<file path="src/rtl/eth_pkg.sv">
// Shared constants, header lengths and parser state encoding for the
// nibble-fed Ethernet/IPv4/UDP receive path.
package eth_pkg;

  localparam logic [7:0]  PREAMBLE_BYTE  = 8'h55;
  localparam logic [7:0]  SFD_BYTE       = 8'hD5;
  localparam logic [15:0] ETHERTYPE_IPV4 = 16'h0800;
  localparam logic [7:0]  IP_PROTO_UDP   = 8'h11;
  localparam logic [7:0]  IP_VER_IHL5    = 8'h45;

  localparam int PREAMBLE_LEN = 8;
  localparam int ETH_HEAD_LEN = 14;
  localparam int IP_HEAD_LEN  = 20;
  localparam int UDP_HEAD_LEN = 8;

  localparam logic [15:0] IP_UDP_HDR_BYTES = 16'(IP_HEAD_LEN + UDP_HEAD_LEN);

  typedef enum logic [2:0] {
    S_IDLE     = 3'd0,
    S_PREAMBLE = 3'd1,
    S_ETH_HEAD = 3'd2,
    S_IP_HEAD  = 3'd3,
    S_UDP_HEAD = 3'd4,
    S_RX_DATA  = 3'd5,
    S_REJECT   = 3'd6
  } rx_state_t;

  // Byte idx of a 48-bit field in wire order (idx 0 = most significant byte).
  function automatic logic [7:0] byte_of48(input logic [47:0] v, input logic [2:0] idx);
    logic [47:0] s;
    s = v << {idx, 3'b000};
    return s[47:40];
  endfunction

  function automatic logic [7:0] byte_of32(input logic [31:0] v, input logic [1:0] idx);
    logic [31:0] s;
    s = v << {idx, 3'b000};
    return s[31:24];
  endfunction

endpackage

</file>
<file path="src/rtl/nibble_to_byte.sv">
// Pairs MII receive nibbles into bytes; the pairing phase restarts whenever
// rxdv is low so every frame starts on a byte boundary.
module nibble_to_byte (
  input  logic       clk,
  input  logic       rst_n,
  input  logic       rxdv,
  input  logic [3:0] nibble,
  output logic [7:0] rx_byte,
  output logic       byte_valid
);

  logic       toggle_q, toggle_d;
  logic [3:0] low_q, low_d;

  always_comb begin
    toggle_d = rxdv ? ~toggle_q : 1'b0;
    low_d    = (rxdv && !toggle_q) ? nibble : low_q;
  end

  always_ff @(posedge clk or negedge rst_n) begin
    if (!rst_n) begin
      toggle_q <= 1'b0;
      low_q    <= 4'h0;
    end else begin
      toggle_q <= toggle_d;
      low_q    <= low_d;
    end
  end

  // The byte is presented in the cycle its high nibble is on the pins.
  assign byte_valid = rxdv & toggle_q;
  assign rx_byte    = {nibble, low_q};

endmodule

</file>
<file path="src/rtl/ip_udp_rx_nibble.sv">
// Ethernet/IPv4/UDP receive parser: filters on MAC/IP, strips headers and
// emits the UDP payload as big-endian 32-bit words.
module ip_udp_rx_nibble
  import eth_pkg::*;
#(
  parameter logic [47:0] BOARD_MAC = 48'h12_34_56_78_9A_BC,
  parameter logic [31:0] BOARD_IP  = {8'd169, 8'd254, 8'd1, 8'd23}
) (
  input  logic        sys_clk,
  input  logic        sys_rst_n,
  input  logic        eth_rxdv,
  input  logic [3:0]  eth_rx_data,
  output logic        rec_data_en,
  output logic [31:0] rec_data,
  output logic        rec_end,
  output logic [15:0] rec_data_num,
  output logic [2:0]  dbg_state
);

  localparam logic [15:0] PRE_LAST = 16'(PREAMBLE_LEN - 1);
  localparam logic [15:0] ETH_LAST = 16'(ETH_HEAD_LEN - 1);
  localparam logic [15:0] IP_LAST  = 16'(IP_HEAD_LEN - 1);
  localparam logic [15:0] UDP_LAST = 16'(UDP_HEAD_LEN - 1);

  logic [7:0]  rx_byte;
  logic        byte_valid;

  rx_state_t   state_q, state_d;
  logic [15:0] cnt_q, cnt_d;
  logic        rxdv_q, rxdv_d;
  logic        mac_me_q, mac_me_d;
  logic        mac_bc_q, mac_bc_d;
  logic        hdr_ok_q, hdr_ok_d;
  logic [15:0] total_len_q, total_len_d;
  logic [31:0] word_q, word_d;
  logic [31:0] rec_data_q, rec_data_d;
  logic [15:0] rec_data_num_q, rec_data_num_d;
  logic        rec_data_en_q, rec_data_en_d;
  logic        rec_end_q, rec_end_d;

  logic        field_ok;
  logic [15:0] cnt_inc;
  logic [15:0] pay_len;
  logic [31:0] lane_word;
  logic [31:0] packed_word;
  logic        last_pay;

  nibble_to_byte u_nibble_to_byte (
    .clk        (sys_clk),
    .rst_n      (sys_rst_n),
    .rxdv       (eth_rxdv),
    .nibble     (eth_rx_data),
    .rx_byte    (rx_byte),
    .byte_valid (byte_valid)
  );

  always_comb begin
    state_d        = state_q;
    cnt_d          = cnt_q;
    rxdv_d         = eth_rxdv;
    mac_me_d       = mac_me_q;
    mac_bc_d       = mac_bc_q;
    hdr_ok_d       = hdr_ok_q;
    total_len_d    = total_len_q;
    word_d         = word_q;
    rec_data_d     = rec_data_q;
    rec_data_num_d = rec_data_num_q;
    rec_data_en_d  = 1'b0;
    rec_end_d      = 1'b0;
    field_ok       = 1'b1;
    cnt_inc        = cnt_q + 16'd1;
    pay_len        = total_len_q - IP_UDP_HDR_BYTES;
    // Payload byte k lands in lane k%4; lane 0 starts a fresh, zero-filled word.
    lane_word      = {rx_byte, 24'h000000} >> {cnt_q[1:0], 3'b000};
    packed_word    = (cnt_q[1:0] == 2'd0) ? lane_word : (word_q | lane_word);
    last_pay       = (cnt_inc == rec_data_num_q);

    if (!eth_rxdv) begin
      state_d = S_IDLE;
      cnt_d   = '0;
    end else begin
      case (state_q)
        S_IDLE: begin
          if (!rxdv_q) begin
            state_d = S_PREAMBLE;
            cnt_d   = '0;
          end
        end

        S_PREAMBLE: begin
          if (byte_valid) begin
            if (cnt_q == PRE_LAST) begin
              cnt_d = '0;
              if (rx_byte == SFD_BYTE) begin
                state_d  = S_ETH_HEAD;
                mac_me_d = 1'b1;
                mac_bc_d = 1'b1;
                hdr_ok_d = 1'b1;
              end else begin
                state_d = S_REJECT;
              end
            end else if (rx_byte != PREAMBLE_BYTE) begin
              state_d = S_REJECT;
              cnt_d   = '0;
            end else begin
              cnt_d = cnt_inc;
            end
          end
        end

        S_ETH_HEAD: begin
          if (byte_valid) begin
            if (cnt_q < 16'd6) begin
              mac_me_d = mac_me_q & (rx_byte == byte_of48(BOARD_MAC, cnt_q[2:0]));
              mac_bc_d = mac_bc_q & (rx_byte == 8'hFF);
            end
            if (cnt_q == 16'd12) field_ok = (rx_byte == ETHERTYPE_IPV4[15:8]);
            if (cnt_q == ETH_LAST) field_ok = (rx_byte == ETHERTYPE_IPV4[7:0]);
            hdr_ok_d = hdr_ok_q & field_ok;
            if (cnt_q == ETH_LAST) begin
              cnt_d    = '0;
              state_d  = (hdr_ok_d && (mac_me_q || mac_bc_q)) ? S_IP_HEAD : S_REJECT;
              hdr_ok_d = 1'b1;
            end else begin
              cnt_d = cnt_inc;
            end
          end
        end

        S_IP_HEAD: begin
          if (byte_valid) begin
            case (cnt_q)
              16'd0:  field_ok = (rx_byte == IP_VER_IHL5);
              16'd2:  total_len_d[15:8] = rx_byte;
              16'd3:  total_len_d[7:0]  = rx_byte;
              16'd9:  field_ok = (rx_byte == IP_PROTO_UDP);
              16'd16, 16'd17, 16'd18, 16'd19:
                field_ok = (rx_byte == byte_of32(BOARD_IP, cnt_q[1:0]));
              default: ;
            endcase
            hdr_ok_d = hdr_ok_q & field_ok;
            if (cnt_q == IP_LAST) begin
              cnt_d   = '0;
              state_d = hdr_ok_d ? S_UDP_HEAD : S_REJECT;
            end else begin
              cnt_d = cnt_inc;
            end
          end
        end

        S_UDP_HEAD: begin
          if (byte_valid) begin
            if (cnt_q == UDP_LAST) begin
              cnt_d = '0;
              if (total_len_q > IP_UDP_HDR_BYTES) begin
                state_d        = S_RX_DATA;
                rec_data_num_d = pay_len;
              end else begin
                // Empty or malformed datagram: nothing to deliver.
                state_d = S_REJECT;
                if (total_len_q == IP_UDP_HDR_BYTES) rec_data_num_d = '0;
              end
            end else begin
              cnt_d = cnt_inc;
            end
          end
        end

        S_RX_DATA: begin
          if (byte_valid) begin
            word_d = packed_word;
            if (cnt_q[1:0] == 2'd3 || last_pay) begin
              rec_data_en_d = 1'b1;
              rec_data_d    = packed_word;
            end
            if (last_pay) begin
              rec_end_d = 1'b1;
              state_d   = S_REJECT;
              cnt_d     = '0;
            end else begin
              cnt_d = cnt_inc;
            end
          end
        end

        S_REJECT: ;

        default: begin
          state_d = S_IDLE;
          cnt_d   = '0;
        end
      endcase
    end
  end

  always_ff @(posedge sys_clk or negedge sys_rst_n) begin
    if (!sys_rst_n) begin
      state_q        <= S_IDLE;
      cnt_q          <= '0;
      // Treat rxdv as already high so a frame in flight at release is skipped.
      rxdv_q         <= 1'b1;
      mac_me_q       <= 1'b0;
      mac_bc_q       <= 1'b0;
      hdr_ok_q       <= 1'b0;
      total_len_q    <= '0;
      word_q         <= '0;
      rec_data_q     <= '0;
      rec_data_num_q <= '0;
      rec_data_en_q  <= 1'b0;
      rec_end_q      <= 1'b0;
    end else begin
      state_q        <= state_d;
      cnt_q          <= cnt_d;
      rxdv_q         <= rxdv_d;
      mac_me_q       <= mac_me_d;
      mac_bc_q       <= mac_bc_d;
      hdr_ok_q       <= hdr_ok_d;
      total_len_q    <= total_len_d;
      word_q         <= word_d;
      rec_data_q     <= rec_data_d;
      rec_data_num_q <= rec_data_num_d;
      rec_data_en_q  <= rec_data_en_d;
      rec_end_q      <= rec_end_d;
    end
  end

  assign rec_data_en  = rec_data_en_q;
  assign rec_data     = rec_data_q;
  assign rec_end      = rec_end_q;
  assign rec_data_num = rec_data_num_q;
  assign dbg_state    = state_q;

endmodule

</file>
<file path="config.mk">
export PLATFORM = ihp-sg13g2
export DESIGN_NAME = ip_udp_rx_nibble
export DESIGN_NICKNAME = d
export VERILOG_FILES = /design/src/rtl/eth_pkg.sv /design/src/rtl/nibble_to_byte.sv /design/src/rtl/ip_udp_rx_nibble.sv
export SDC_FILE = /design/constraint.sdc
export NUM_CORES = 1
export LEC_CHECK = 0
export BUFFER_PORTS_ARGS = -buffer_cell sg13g2_buf_2
export CAP_MARGIN = 25
export CORE_MARGIN = 20
export CORE_UTILIZATION = 64
export CTS_BUF_LIST = sg13g2_buf_16
export DETAILED_ROUTE_END_ITERATION = 16
export MAX_ROUTING_LAYER = Metal4
export PLACE_DENSITY = 0.85
export SETUP_SLACK_MARGIN = 0.5
export SYNTH_ARGS = -nofsm -noshare
export SYNTH_HDL_FRONTEND = slang
export SYNTH_SLANG_ARGS = --single-unit
</file>
<file path="constraint.sdc">
create_clock -name sys_clk -period 5 [get_ports sys_clk]
set_input_delay 0 -clock sys_clk [delete_from_list [all_inputs] [get_ports sys_clk]]
set_output_delay 0 -clock sys_clk [all_outputs]
set_load 0.02 [all_outputs]
</file>
<file path="ihp-sg13g2_excerpts/config.mk">
# From ihp-sg13g2/config.mk (excerpt)
# A value set with ?= is a default, which the design's own settings replace.
export DONT_USE_CELLS += \
sg13g2_lgcp_1 \
sg13g2_sighold \
sg13g2_slgcp_1 \
sg13g2_dfrbp_2
export MIN_ROUTING_LAYER    ?= Metal2
export MAX_ROUTING_LAYER    ?= Metal5
</file>
<file path="ihp-sg13g2_excerpts/tech.lef">
# From ihp-sg13g2/lef/sg13g2_tech.lef (excerpt)
LAYER Metal1
  TYPE ROUTING ;
  DIRECTION HORIZONTAL ;
  PITCH 0.42 ;
  WIDTH 0.16 ;
END Metal1
LAYER Metal2
  TYPE ROUTING ;
  DIRECTION VERTICAL ;
  PITCH 0.48 ;
  WIDTH 0.20 ;
END Metal2
LAYER Metal3
  TYPE ROUTING ;
  DIRECTION HORIZONTAL ;
  PITCH 0.42 ;
  WIDTH 0.20 ;
END Metal3
LAYER Metal4
  TYPE ROUTING ;
  DIRECTION VERTICAL ;
  PITCH 0.48 ;
  WIDTH 0.20 ;
END Metal4
LAYER Metal5
  TYPE ROUTING ;
  DIRECTION HORIZONTAL ;
  PITCH 0.42 ;
  WIDTH 0.20 ;
END Metal5
# From ihp-sg13g2/lef/sg13g2_stdcell.lef (excerpt)
SITE CoreSite
  CLASS CORE ;
  SIZE 0.48 BY 3.78 ;
END CoreSite
</file>
<file path="ihp-sg13g2_excerpts/setRC.tcl">
# From ihp-sg13g2/setRC.tcl (excerpt)
# Resistance in kohm and capacitance in pF, per um of wire. Final timing uses extracted values instead.
set_layer_rc -layer Metal2 -resistance 2.53519E-03 -capacitance 1.69121E-04
set_layer_rc -layer Metal3 -resistance 1.54329E-03 -capacitance 1.82832E-04
set_layer_rc -layer Metal4 -resistance 6.31424E-04 -capacitance 1.66454E-04
set_layer_rc -layer Metal5 -resistance 6.84051E-04 -capacitance 8.57431E-05
set_wire_rc -signal -resistance 2.07259E-03 -capacitance 1.73072E-04
set_wire_rc -clock -resistance 2.48603E-03 -capacitance 1.44812E-04
</file>
<file path="ihp-sg13g2_excerpts/cells.lib">
/* Excerpt of the cell library that the flow read, with its values unchanged. It holds, for a
   selection of cell families, the type with the most total area after synthesis of run 1. Some
   cells of the worst setup path after synthesis of run 1 are included. Some of that path's arcs
   have their delay table, with only the index points near the path's slews and loads. Of an arc's
   conditions, only those that set its delay on the path are kept. The other tables are samples, cut
   to their first index points. Everything else is left out. */
/* ihp-sg13g2/lib/sg13g2_stdcell_typ_1p20V_25C.lib */
library (sg13g2_stdcell_typ_1p20V_25C) {
  delay_model : table_lookup;
  capacitive_load_unit (1,pf);
  leakage_power_unit : "1pW";
  time_unit : "1ns";
  voltage_unit : "1V";
  input_threshold_pct_fall : 50;
  input_threshold_pct_rise : 50;
  nom_temperature : 25;
  nom_voltage : 1.2;
  output_threshold_pct_fall : 50;
  output_threshold_pct_rise : 50;
  slew_lower_threshold_pct_fall : 20;
  slew_lower_threshold_pct_rise : 20;
  slew_upper_threshold_pct_fall : 80;
  slew_upper_threshold_pct_rise : 80;
  operating_conditions (sg13g2_stdcell_typ_1p20V_25C) {
    process : 1;
    temperature : 25;
    voltage : 1.2;
  }
  power_lut_template (POWER_7x7ds1) {
    variable_1 : input_transition_time;
    variable_2 : total_output_net_capacitance;
  }
  lu_table_template (TIMING_DELAY_7x7ds1) {
    variable_1 : input_net_transition;
    variable_2 : total_output_net_capacitance;
  }
  power_lut_template (passive_POWER_7x1ds1) {
    variable_1 : input_transition_time;
  }
  cell (sg13g2_a21oi_1) {
    area : 9.072;
    cell_leakage_power : 114.477;
    pin (Y) {
      direction : "output";
      function : "!((A1*A2)+B1)";
    }
    pin (A1) {
      direction : "input";
      capacitance : 0.00301392;
    }
    pin (A2) {
      direction : "input";
      capacitance : 0.00304949;
    }
    pin (B1) {
      direction : "input";
      capacitance : 0.00287829;
    }
  }
  cell (sg13g2_a21oi_2) {
    area : 14.5152;
    pin (Y) {
      direction : "output";
      function : "!((A1*A2)+B1)";
      timing () {
        related_pin : "A2";
        timing_sense : negative_unate;
        timing_type : combinational;
        cell_rise (TIMING_DELAY_7x7ds1) {
          index_1 ("0.0186, 0.0966");
          index_2 ("0.001, 0.0468");
          values ( \
            "0.0509954, 0.185723", \
            "0.0785486, 0.218856" \
          );
        }
      }
    }
    pin (A1) {
      direction : "input";
      capacitance : 0.00581304;
    }
    pin (A2) {
      direction : "input";
      capacitance : 0.00608028;
    }
    pin (B1) {
      direction : "input";
      capacitance : 0.00564011;
    }
  }
  cell (sg13g2_and4_1) {
    area : 14.5152;
    pin (X) {
      direction : "output";
      function : "(A*B*C*D)";
      timing () {
        related_pin : "D";
        timing_sense : positive_unate;
        timing_type : combinational;
        cell_rise (TIMING_DELAY_7x7ds1) {
          index_1 ("0.0186, 0.0966");
          index_2 ("0.001, 0.0234, 0.039");
          values ( \
            "0.139669, 0.222515, 0.268042", \
            "0.167619, 0.250848, 0.296248" \
          );
        }
      }
    }
    pin (A) {
      direction : "input";
      capacitance : 0.00236977;
    }
    pin (B) {
      direction : "input";
      capacitance : 0.00249579;
    }
    pin (C) {
      direction : "input";
      capacitance : 0.00249119;
    }
    pin (D) {
      direction : "input";
      capacitance : 0.00249915;
    }
  }
  cell (sg13g2_buf_16) {
    area : 45.36;
    pin (X) {
      direction : "output";
      function : "A";
      timing () {
        related_pin : "A";
        timing_sense : positive_unate;
        timing_type : combinational;
        cell_rise (TIMING_DELAY_7x7ds1) {
          index_1 ("0.0186, 0.0966, 0.174");
          index_2 ("0.001, 0.3744, 0.624");
          values ( \
            "0.0559696, 0.129942, 0.174003", \
            "0.09361, 0.168776, 0.212744", \
            "0.118026, 0.195208, 0.238981" \
          );
        }
      }
    }
    pin (A) {
      direction : "input";
      capacitance : 0.0170499;
    }
  }
  cell (sg13g2_dfrbpq_1) {
    area : 48.9888;
    cell_leakage_power : 510.516;
    pin (Q) {
      direction : "output";
      function : "IQ";
    }
    pin (CLK) {
      direction : "input";
      capacitance : 0.00276968;
      internal_power () {
        rise_power (passive_POWER_7x1ds1) {
          index_1 ("0.0186, 0.0966, 0.174");
          values ( \
            "0.0110468, 0.0106605, 0.0106869" \
          );
        }
      }
    }
    pin (D) {
      direction : "input";
      capacitance : 0.00141962;
    }
    pin (RESET_B) {
      direction : "input";
      capacitance : 0.00508666;
    }
    ff (IQ,IQN) {
      clear : "RESET_B'";
      clocked_on : "CLK";
      next_state : "D";
    }
  }
  cell (sg13g2_mux2_1) {
    area : 18.144;
    cell_leakage_power : 246.339;
    pin (X) {
      direction : "output";
      function : "(!S*A0)+(S*A1)";
      timing () {
        related_pin : "S";
        timing_sense : negative_unate;
        timing_type : combinational;
        when : "(A0 * !A1)";
        cell_fall (TIMING_DELAY_7x7ds1) {
          index_1 ("0.0186, 0.0966");
          index_2 ("0.001, 0.0234");
          values ( \
            "0.138607, 0.204684", \
            "0.171992, 0.237997" \
          );
        }
      }
      internal_power () {
        related_pin : "S";
        rise_power (POWER_7x7ds1) {
          index_1 ("0.0186, 0.0966, 0.174");
          index_2 ("0.001, 0.0234, 0.039");
          values ( \
            "0.00907677, 0.00945737, 0.00948487", \
            "0.00898543, 0.00934673, 0.00940513", \
            "0.00895423, 0.00924473, 0.00930633" \
          );
        }
      }
    }
    pin (A0) {
      direction : "input";
      capacitance : 0.00278055;
    }
    pin (A1) {
      direction : "input";
      capacitance : 0.00288461;
    }
    pin (S) {
      direction : "input";
      capacitance : 0.00505031;
    }
  }
  cell (sg13g2_nor2_1) {
    area : 7.2576;
    cell_leakage_power : 82.9235;
    pin (Y) {
      direction : "output";
      function : "!(A+B)";
    }
    pin (A) {
      direction : "input";
      capacitance : 0.00304068;
    }
    pin (B) {
      direction : "input";
      capacitance : 0.00291906;
    }
  }
  cell (sg13g2_o21ai_1) {
    area : 9.072;
    pin (Y) {
      direction : "output";
      function : "!((A1+A2)*B1)";
      timing () {
        related_pin : "A1";
        timing_sense : negative_unate;
        timing_type : combinational;
        cell_fall (TIMING_DELAY_7x7ds1) {
          index_1 ("0.0186, 0.0966");
          index_2 ("0.001, 0.0234, 0.039");
          values ( \
            "0.0463427, 0.141384, 0.206096", \
            "0.0732122, 0.176555, 0.241735" \
          );
        }
      }
    }
    pin (A1) {
      direction : "input";
      capacitance : 0.00337155;
    }
    pin (A2) {
      direction : "input";
      capacitance : 0.0033406;
    }
    pin (B1) {
      direction : "input";
      capacitance : 0.00320963;
    }
  }
}
</file>
Cells and area after synthesis of run 1, for the excerpt's cell types
{"lib_cell": "dfrbpq_1", "count": 126, "area_um2": 6172.6}
{"lib_cell": "mux2_1", "count": 80, "area_um2": 1451.5}
{"lib_cell": "a21oi_1", "count": 66, "area_um2": 598.8}
{"lib_cell": "nor2_1", "count": 80, "area_um2": 580.6}
{"lib_cell": "o21ai_1", "count": 63, "area_um2": 571.5}
{"lib_cell": "buf_16", "count": 6, "area_um2": 272.2}
{"lib_cell": "and4_1", "count": 7, "area_um2": 101.6}
{"lib_cell": "a21oi_2", "count": 1, "area_um2": 14.5}
{"lib_cell": "other types (26)", "count": 364, "area_um2": 3492.4}
{"lib_cell": "all cells", "count": 793, "area_um2": 13255.7}

Slew, load and delay along the worst setup path after synthesis of run 1
OpenSTA, ideal clock, no wires.
{"block": "synth_launch", "kind": "flip-flop to flip-flop", "launch_clk_at_ns": 0.0000}
{"lib_cell": "dfrbpq_1", "arc": "CLK -> Q", "edges": "rise -> rise", "in_slew_ns": 0.0000, "fanout": 1, "load_cap_pF": 0.0173, "cell_delay_ns": 0.1948}
{"lib_cell": "buf_16", "arc": "A -> X", "edges": "rise -> rise", "in_slew_ns": 0.0798, "fanout": 10, "load_cap_pF": 0.0288, "cell_delay_ns": 0.0911}
{"lib_cell": "and4_1", "arc": "D -> X", "edges": "rise -> rise", "in_slew_ns": 0.0240, "fanout": 3, "load_cap_pF": 0.0093, "cell_delay_ns": 0.1724}
{"lib_cell": "nand4_1", "arc": "B -> Y", "edges": "rise -> fall", "in_slew_ns": 0.0631, "fanout": 1, "load_cap_pF": 0.0026, "cell_delay_ns": 0.0988}
{"lib_cell": "buf_2", "arc": "A -> X", "edges": "fall -> fall", "in_slew_ns": 0.0718, "fanout": 6, "load_cap_pF": 0.0206, "cell_delay_ns": 0.1124}
{"lib_cell": "mux2_1", "arc": "S -> X", "edges": "fall -> rise", "in_slew_ns": 0.0453, "fanout": 1, "load_cap_pF": 0.0035, "cell_delay_ns": 0.1346}
{"lib_cell": "o21ai_1", "arc": "A1 -> Y", "edges": "rise -> fall", "in_slew_ns": 0.0340, "fanout": 1, "load_cap_pF": 0.0030, "cell_delay_ns": 0.0602}
{"lib_cell": "a221oi_1", "arc": "A1 -> Y", "edges": "fall -> rise", "in_slew_ns": 0.0438, "fanout": 3, "load_cap_pF": 0.0118, "cell_delay_ns": 0.2134}
{"lib_cell": "nand2_2", "arc": "A -> Y", "edges": "rise -> fall", "in_slew_ns": 0.2160, "fanout": 5, "load_cap_pF": 0.0175, "cell_delay_ns": 0.1210}
{"lib_cell": "a21oi_2", "arc": "A2 -> Y", "edges": "fall -> rise", "in_slew_ns": 0.0942, "fanout": 1, "load_cap_pF": 0.0087, "cell_delay_ns": 0.1013}
{"lib_cell": "buf_8", "arc": "A -> X", "edges": "rise -> rise", "in_slew_ns": 0.0675, "fanout": 6, "load_cap_pF": 0.0673, "cell_delay_ns": 0.1058}
{"lib_cell": "buf_16", "arc": "A -> X", "edges": "rise -> rise", "in_slew_ns": 0.0481, "fanout": 10, "load_cap_pF": 0.0510, "cell_delay_ns": 0.0802}
{"lib_cell": "mux2_1", "arc": "S -> X", "edges": "rise -> fall", "in_slew_ns": 0.0279, "fanout": 1, "load_cap_pF": 0.0014, "cell_delay_ns": 0.1438}
{"block": "synth_path_end", "arrival_ns": 1.6298, "t_required_ns": 4.8779, "setup_slack_ns": 3.2481}

==> impl_metrics.py, run 1 <==
metrics = {
    "cts": {
        "clk_pin_slew_ns": 0.02,
        "cts_root_buf": "buf_16",
        "htree_num_levels": 5,
        "clock-sinks": 126,
        "cts_tree": "built",
        "cts_setup_buffers": 0,
        "clock_path_buffers": 3,
        "clk_latency_ns": 0.29,
        "numCtsBuffers": 49,
    },
    "die": {
        "coreArea_sq_mm": 0.02007,
        "die-area_sq_mm": 0.03383,
        "rows": 37,
        "initial_utilization_pct": 66.04,
        "dieHeight_um": 183.9,
        "die_w_um": 183.9,
        "nWellTaps": 0,
        "ioPinCount": 60,
    },
    "worst_setup_path": {
        "crit_fanout": 8,
        "arrival_ns": 3.22,
        "ff2ff_path_depth": 11,
        "critPathCaptureType": "register",
        "critPathKind": "register to register",
        "crit_slowest_cell": "nand4_1",
        "cp.required_ns": 5.16,
        "path_common_cell": "buf_1",
        "path_cells": "nand4_1 > nor4_1 > xnor2_1 > nand2_1 > a221oi_1 > nand2_2 > a21oi_2 > buf_1 > buf_1 > buf_1 > mux2_1",
        "setup.worst_path.start_class": "register",
        "max_stage_delay_ns": 0.47,
        "timing.rr.start": "cnt_q[1]",
        "setup.worst_path.start": "cnt_q[1]",
    },
    "timing": {
        "worst_slew_pin_slew_ns": 0.5143,
        "drv_fanout": 1,
        "slew_headroom_pct": 79.49,
        "hold_violations": 0,
        "worst_hold_slack_ns": 0.07269,
        "finClkSkew_ns": 0.01019,
        "finalWorstPathRequiredPeriod_ns": 3.059,
        "finalCritPeriodShare_pct": 61.19,
        "drv_slew": 0,
        "grt_setup_unrepaired": "false",
        "setup_viol": 0,
        "setup_tns_ns": 0,
        "fmax_ghz": 0.3269,
    },
    "detailed_routing": {
        "first_iter_violations": 678,
        "routed_wirelength_um": 30560,
        "dr.max_layer_used": "Metal4",
        "drt-vias-per-instance": 7.412,
        "drc_errors": 0,
        "metal2Wirelength_um": 15370,
        "dr.pass1.iters": 4,
        "wl_per_cell_um": 33.29,
        "wl_metal4_um": 2638,
        "vias": 6804,
        "wl_metal3_um": 12550,
        "ant_nets": 0,
    },
    "synth": {
        "syn-mean-instance-area_sq_um": 16.72,
        "synthesis.area_sq_mm": 0.01326,
        "synth_cell_types": 34,
        "synth_warnings": 1,
        "synth_nets": 800,
        "synth_seq_area_share_pct": 46.57,
        "syn_inst": 793,
        "yosys_register_bits": 126,
    },
    "run": {
        "drv_cap": 0,
    },
    "pwr": {
        "ir_drop_mv": 1.751,
        "cellPowerDensity_mw_per_mm2": 243.6,
        "p_leak_uw": 0.4225,
    },
    "final_layout": {
        "drive_above_1_share_pct": 12.42,
        "syn_to_final_growth_pct": 19.39,
        "nNetsFinal": 925,
        "final_cell_mix": "126 x dfrbpq_1, 83 x buf_1, 80 x mux2_1, 80 x nor2_1, 66 x a21oi_1",
        "fin_area_sq_mm": 0.01583,
        "final_common_cell": "dfrbpq_1",
        "final_cells": 918,
        "n_antenna_cell": 0,
    },
    "grt": {
        "first_global_vias": 6677,
        "grt_max_degree": 17,
        "antenna_found_initial": 0,
        "track_usage_pct": 16.81,
        "gr-total-overflow": 0,
        "grt_pass1_wl_um": 47200,
    },
    "worst_hold_path": {
        "holdCritPathClass": "primary input to register",
        "worstHoldStart": "eth_rx_data[3]",
        "hold_depth": 4,
    },
    "placed_design": {
        "gp_congestion": 0.6477,
        "dp.final_hpwl_um": 20280,
        "dpl.cell_count": 864,
        "placed_cell_area_sq_mm": 0.01354,
        "portBuffers": 59,
    },
    "run_status": {
        "status": "finished, violations left",
        "violations": "fanout limit",
    },
}
==> state kept, by name, summed over array words and instances (netlist names), 3 cells and up <==
signal                  flops
rec_data_num               16
cnt_q                      16
word_q                     32
rec_data                   32
u_nibble_to_byte.low_q      4
dbg_state                   3
total_len_q                16
==> Yosys cell counts <==
master / count / area share, %
nand2_2: 1 / 0.082
mux2_1: 80 / 11
a221oi_1: 8 / 0.88
buf_16: 6 / 2.1
nand3_1: 29 / 2.0
a21oi_2: 1 / 0.11
nor4_2: 2 / 0.33
or2_1: 10 / 0.68
a21oi_1: 66 / 4.5
or3_1: 6 / 0.57
dfrbpq_1: 126 / 47
nand4_1: 13 / 1.1
inv_1: 26 / 1.1
nand2_1: 60 / 3.3
nor2_2: 2 / 0.16
buf_1: 45 / 2.5
nand2b_1: 13 / 0.89
a22oi_1: 8 / 0.65
nor2b_1: 16 / 1.1
buf_8: 4 / 0.71
and2_1: 16 / 1.1
nor2_1: 80 / 4.4
or4_1: 3 / 0.33
buf_4: 2 / 0.22
and4_1: 7 / 0.77
buf_2: 14 / 0.96
a21o_1: 6 / 0.57
and3_1: 11 / 1.1
nand3b_1: 4 / 0.38
o21ai_1: 63 / 4.3
nor4_1: 18 / 1.5
xor2_1: 11 / 1.2
xnor2_1: 16 / 1.8
nor3_1: 20 / 1.4
==> worst paths after layout <==
path                                end  slack, ns
setup / recovery           rec_data[29]       1.94
hold / removal             rec_data[23]       0.07
setup reg to reg           rec_data[29]       1.94
hold reg to reg              word_q[18]       0.29
max in group asynchronous    word_q[11]       3.75
min in group asynchronous      cnt_q[1]       0.34
==> power breakdown <==
group | internal, uW | switching, uW | total, uW
Combinational | 152 | 281 | 433
Clock | 1420 | 472 | 1890
Sequential | 1490 | 43.0 | 1530
==> final cells by class <==
class                   count  area, sq um
repair buffers            145         1187
clock buffers              49         2223
fillers                   674         4246
multi-input cells         570         6093
flip-flops and latches    126         6173
clock inverters             2        10.89
inverters                  26        141.5
==> cell families (layout without fill, tap and decap cells) <==
| logic type | Yosys count | count (layout) | synth area share, % |
|---|---|---|---|
| and+or+nand+nor | 311 | 311 | 21.01 |
| DFF | 126 | 126 | 46.57 |
| muxes | 80 | 80 | 10.95 |
| xor gates and xnor gates | 27 | 27 | 2.957 |
| AOI/OAI and AO/OA | 152 | 152 | 11.04 |
| buffers and inverters | 97 | 222 | 7.473 |
==> metal layers <==
| metal | vias up | track usage, % |
|---|---|---|
| Metal1 | 3106 | - |
| Metal5 | - | - |
| Metal3 | 462 | 17.31 |
| Metal2 | 3236 | 32.06 |
| Metal4 | 0 | 0.9003 |
==> metrics by stage <==
| stage | utilization [%] | setup slack (ns) | power, uW |
|---|---|---|---|
| detailed placement | 67.48 | 2.113 | 1934 |
| global placement | 67.48 | 2.235 | 1916 |
| floorplan | - | 3.248 | 1823 |
| CTS | 78.85 | 2.013 | 3838 |
| global route | 78.85 | 1.753 | 3936 |
| finish | 78.85 | 1.941 | 3855 |
==> timing repair <==
item,CTS,global route
setup endpoints to repair,0,0
hold buffers,3,0
gates resized for setup,0,0
endpoints found under the hold margin,7,0
==> critical path, delay by kind of cell, from the launching register on <==
| family | cells | cell delay, ns |
|---|---|---|
| AOI/OAI and AO/OA | 2 | 0.51 |
| xor gates and xnor gates | 1 | 0.15 |
| and+or+nand+nor | 4 | 1.07 |
| buffers and inverters | 3 | 0.75 |
| DFF | 1 | 0.24 |
| muxes | 1 | 0.21 |
Note: power is estimated with default switching activity, not from simulation.
==> inputs of run 2 (changes only) <==
CORE_UTILIZATION = 55   (was 64)
PLACE_DENSITY = 0.77   (was 0.85)
clock period = 2.8 ns   (was 5 ns; I/O delays follow)
==> impl_metrics.py, run 2 (synthesis results as in run 1) <==
metrics = {
    "run_status": {
        "status": "finished, violations left",
        "violations": "fanout limit",
    },
    "final_layout": {
        "nNetsFinal": 939,
        "final_core_util_pct": 68.03,
        "final_cell_mix": "126 x dfrbpq_1, 93 x buf_1, 80 x mux2_1, 80 x nor2_1, 66 x a21oi_1",
        "final_common_cell": "dfrbpq_1",
        "nFillCells": 1062,
        "multi_input_area_sq_mm": 0.006104,
        "final_cells": 932,
        "n_antenna_cell": 0,
        "register_area_sq_mm": 0.006173,
        "syn_to_final_growth_pct": 20.31,
        "drive_above_1_share_pct": 12.98,
    },
    "cts": {
        "cts_root_buf": "buf_16",
        "cts_tree": "built",
        "numCtsBuffers": 49,
        "clock_path_buffers": 3,
        "clk_pin_slew_ns": 0.02,
        "clk_latency_ns": 0.30,
        "clock-sinks": 126,
        "htree_num_levels": 5,
    },
    "detailed_routing": {
        "drt-vias-per-instance": 6.986,
        "routed_wirelength_um": 28910,
        "wl_per_cell_um": 31.02,
        "ant_nets": 0,
        "first_iter_violations": 496,
        "vias": 6511,
        "dr.pass1.iters": 5,
        "drc_errors": 0,
    },
    "worst_setup_path": {
        "ff2ff_path_depth": 12,
        "timing.rr.start": "cnt_q[4]",
        "setup.worst_path.start_class": "register",
        "rrSetupSlack_ns": 0.63,
        "path_cells": "nand3_1 > buf_1 > nor4_2 > xnor2_1 > nand2_1 > a221oi_1 > buf_2 > nand2_2 > a21oi_2 > buf_4 > buf_1 > mux2_1",
        "crit_slowest_cell": "dfrbpq_1",
        "arrival_ns": 2.35,
        "cp.required_ns": 2.98,
        "crit_family": "buffers and inverters",
        "critPathKind": "register to register",
        "max_stage_delay_ns": 0.28,
        "reg2reg_to": "rec_data[20]",
        "crit_buf_inv": 4,
        "critPathCaptureType": "register",
        "path_common_cell": "buf_1",
        "crit_fanout": 8,
    },
    "worst_hold_path": {
        "min_to": "u_nibble_to_byte.toggle_q",
        "holdCritPathClass": "primary input to register",
        "worstHoldStart": "eth_rxdv",
        "hold_depth": 3,
    },
    "timing": {
        "finalCritPeriodShare_pct": 77.65,
        "hold_violations": 0,
        "worst_hold_slack_ns": 0.05077,
        "fmax_ghz": 0.4599,
        "finalWorstPathRequiredPeriod_ns": 2.174,
        "drv_slew": 0,
        "setup_tns_ns": 0,
        "slew_headroom_pct": 85.32,
        "drv_fanout": 1,
        "worst_slew_pin_slew_ns": 0.3680,
        "finClkSkew_ns": 0.01720,
        "setup_viol": 0,
        "grt_setup_unrepaired": "false",
    },
    "placed_design": {
        "dp.final_hpwl_um": 20570,
        "gp_congestion": 0.6244,
        "dpl.cell_count": 871,
        "portBuffers": 59,
    },
    "grt": {
        "grt_pass1_wl_um": 45010,
        "first_global_vias": 6385,
        "antenna_found_initial": 0,
        "grt_max_degree": 17,
        "track_usage_pct": 14.04,
        "gr-total-overflow": 0,
    },
    "die": {
        "dieHeight_um": 195.2,
        "ioPinCount": 60,
        "initial_utilization_pct": 56.55,
        "coreArea_sq_mm": 0.02344,
        "nWellTaps": 0,
        "die_w_um": 195.2,
        "die-area_sq_mm": 0.03812,
        "rows": 40,
    },
    "run": {
        "drv_cap": 0,
    },
    "pwr": {
        "cellPowerDensity_mw_per_mm2": 430.1,
        "ir_drop_mv": 6.955,
        "power.total_uw": 6860,
        "p_leak_uw": 0.6016,
    },
}
## run 2: worst max path at each step
| stage | cells past startpoint | endpoint | slack [ns] | from |
|---|---|---|---|---|
| 2_1_floorplan | 12 | rec_data[0] | 1.05 | cnt_q[3] |
| 3_3_place_gp | 10 | rec_data[28] | 0.43 | cnt_q[2] |
| 3_5_place_dp | 10 | rec_data[25] | 0.32 | cnt_q[2] |
| 4_1_cts | 11 | rec_data[20] | 0.59 | cnt_q[0] |
| 5_1_grt | 12 | rec_data[25] | 0.49 | cnt_q[4] |
| 6_report | 12 | rec_data[20] | 0.63 | cnt_q[4] |
## run 2: worst reg2reg max path, stage by stage (launching register included)
cell and delay (ns):
dfrbpq_1 0.28, nand3_1 0.24, buf_1 0.13, nor4_2 0.17
xnor2_1 0.13, nand2_1 0.07, a221oi_1 0.10, buf_2 0.13
nand2_2 0.12, a21oi_2 0.13, buf_4 0.17, buf_1 0.19
mux2_1 0.20
## run 2: metrics by stage
step,setup slack (ns),cell area [sq um]
finish,0.6258,15950
global route,0.4917,15950
CTS,0.5897,15900
detailed placement,0.3215,13600
global placement,0.4338,13600
floorplan,1.048,13260
## run 2: area by class of cell
cell class	count	share of cell area (%)
multi-input combinational	570	38.27
clock inverter	2	0.06826
sequential	126	38.70
inverter	26	0.8874
timing repair buffer	159	8.134
clock buffer	49	13.94
## run 2: routing by layer
| layer | track usage, % | wire (um) |
|---|---|---|
| Metal2 | 26.90 | 15090 |
| Metal3 | 14.62 | 11960 |
| Metal4 | 0.4174 | 1862 |
| Metal5 | - | 0 |
## run 2: power by group
| part | internal [uW] | switching, uW |
|---|---|---|
| clock network | 2530 | 834 |
| logic | 272 | 494 |
| registers | 2660 | 69.1 |
| total | 5460 | 1400 |
## run 2: repair_timing
action                                  CTS  global route
endpoints found under the setup margin   29            18
gates resized for setup                   1             2
hold buffers                              1             0
hold endpoints to repair                  1             0
pin swaps                                 1             3
setup buffers                             6             3
==> inputs of run 3 (changes only) <==
clock period = 1.9 ns   (was 2.8 ns; I/O delays follow)
==> impl_metrics.py, run 3 (synthesis results as in run 1) <==
metrics = {
    "die": {
        "nWellTaps": 0,
        "initial_utilization_pct": 56.55,
        "coreArea_sq_mm": 0.02344,
        "dieHeight_um": 195.2,
        "rows": 40,
        "die_w_um": 195.2,
        "ioPinCount": 60,
        "die-area_sq_mm": 0.03812,
    },
    "timing": {
        "slew_headroom_pct": 85.84,
        "finalCritPeriodShare_pct": 103.7,
        "grt_setup_unrepaired": "true",
        "setup_tns_ns": -1.189,
        "layout_setup_ws_ns": -0.07036,
        "finalWorstPathRequiredPeriod_ns": 1.970,
        "drv_slew": 0,
        "worst_slew_pin_slew_ns": 0.3549,
        "setup_viol": 43,
        "hold_violations": 0,
        "drv_fanout": 1,
        "fmax_ghz": 0.5075,
        "finClkSkew_ns": 0.005615,
    },
    "run_status": {
        "violations": "fanout limit, setup timing",
        "status": "finished, violations left",
    },
    "worst_setup_path": {
        "rrSetupSlack_ns": -0.07,
        "ff2ff_path_depth": 13,
        "timing.rr.start": "cnt_q[6]",
        "critPathCaptureType": "register",
        "setup.worst_path.start_class": "register",
        "arrival_ns": 2.12,
        "crit_fanout": 8,
        "reg2reg_to": "cnt_q[6]",
        "cp.required_ns": 2.05,
        "critPathKind": "register to register",
    },
    "cts": {
        "clock_path_buffers": 3,
        "clk_latency_ns": 0.29,
        "clk_pin_slew_ns": 0.02,
        "cts_root_buf": "buf_16",
        "numCtsBuffers": 49,
        "cts_tree": "built",
        "htree_num_levels": 5,
        "clock-sinks": 126,
    },
    "detailed_routing": {
        "wl_per_cell_um": 30.95,
        "first_iter_violations": 587,
        "drc_errors": 0,
        "vias": 7125,
        "routed_wirelength_um": 31810,
        "ant_nets": 0,
        "drt-vias-per-instance": 6.931,
        "dr.pass1.iters": 5,
    },
    "final_layout": {
        "drive_above_1_share_pct": 23.15,
        "syn_to_final_growth_pct": 33.08,
        "nNetsFinal": 1034,
        "final_core_util_pct": 75.26,
        "final_cell_mix": "129 x buf_1, 114 x dfrbpq_1, 85 x buf_2",
        "n_antenna_cell": 0,
        "fin_area_sq_mm": 0.01764,
        "nFillCells": 868,
        "final_common_cell": "buf_1",
    },
    "placed_design": {
        "dp_slack_ns": -0.1150,
        "dp.final_hpwl_um": 21390,
        "gp_congestion": 0.6430,
        "portBuffers": 59,
        "placed_cell_area_sq_mm": 0.01398,
    },
    "grt": {
        "grt_max_degree": 17,
        "track_usage_pct": 14.54,
        "grt_pass1_wl_um": 46780,
        "gr-total-overflow": 0,
        "first_global_vias": 6772,
        "antenna_found_initial": 0,
    },
    "worst_hold_path": {
        "holdCritPathClass": "primary input to register",
        "worstHoldStart": "eth_rx_data[0]",
        "hold_depth": 2,
        "min_to": "total_len_q[12]",
    },
    "run": {
        "drv_cap": 0,
    },
    "pwr": {
        "cellPowerDensity_mw_per_mm2": 585.4,
        "p_leak_uw": 0.5482,
        "ir_drop_mv": 12.54,
    },
}
[run 3: cell types whose count changed in the layout (fill, tap and decap cells not counted), moves of 9 or more]
cell / previous run / this run
buf_1: 93 / 129
nand2_2: 1 / 11
dfrbpq_1: 126 / 114
nor2_2: 2 / 13
a21oi_2: 1 / 10
nor2_1: 80 / 69
dfrbpq_2: 0 / 12
a21oi_1: 66 / 57
buf_8: 0 / 28
buf_2: 62 / 85
nand2_1: 60 / 50
[run 3: timing repair]
action / in CTS / in global routing
resized for setup: 51 / 76
hold buffers: 3 / 0
pin swaps: 22 / 28
endpoints found under the hold margin: 5 / 0
setup buffers: 37 / 34
endpoints found under the setup margin: 118 / 118
[run 3: per-stage QoR]
step,cells,total power [uW],hold WS (ns)
finish,1028,10330,0.01841
global route,1028,10610,0.006621
CTS,994,10150,0.007253
detailed placement,902,5142,0.2332
global placement,902,5093,0.2361
floorplan,793,4806,0.09701
[run 3: how the worst max path moves through the flow]
stage	start	end	slack (ns)	cells past startpoint
after floorplan	cnt_q[6]	rec_data[0]	0.18	12
final	cnt_q[6]	cnt_q[6]	-0.07	13
after global routing	cnt_q[6]	cnt_q[12]	-0.17	13
after CTS	cnt_q[3]	cnt_q[12]	0.03	13
after global placement	cnt_q[7]	rec_data[15]	-0.07	11
after detailed placement	cnt_q[7]	rec_data[14]	-0.12	11
[run 3: layer usage]
layer	up-vias	global-route usage (%)	wire (um)
Metal5	-	-	0
Metal4	0	0.6146	3022
Metal3	504	14.94	12580
Metal2	3300	27.96	16210
Metal1	3321	-	-
[run 3: worst max-delay path: stages, from the launching register on]
cell and delay, ns:
dfrbpq_2 0.20, and4_1 0.19, nand4_1 0.13, buf_2 0.12, buf_1 0.08, or4_1 0.19, a221oi_1 0.16, buf_2 0.13
buf_2 0.08, buf_2 0.07, a221oi_1 0.10, buf_2 0.17, o21ai_1 0.13, nand4_1 0.10
[run 3: power by group]
group	total (uW)	switching, uW	internal [uW]
combinational	1340	801	538
sequential	4050	122	3920
clock	4940	1210	3730
[run 3: cell type report]
type	instances	area, sq um	area share (%)
flip-flops and latches	126	6194	35.11
clock buffers	49	2223	12.60
repair buffers	254	2702	15.31
multi-input cells	570	6365	36.08
inverters	26	141.5	0.8022
clock inverters	3	16.33	0.09256
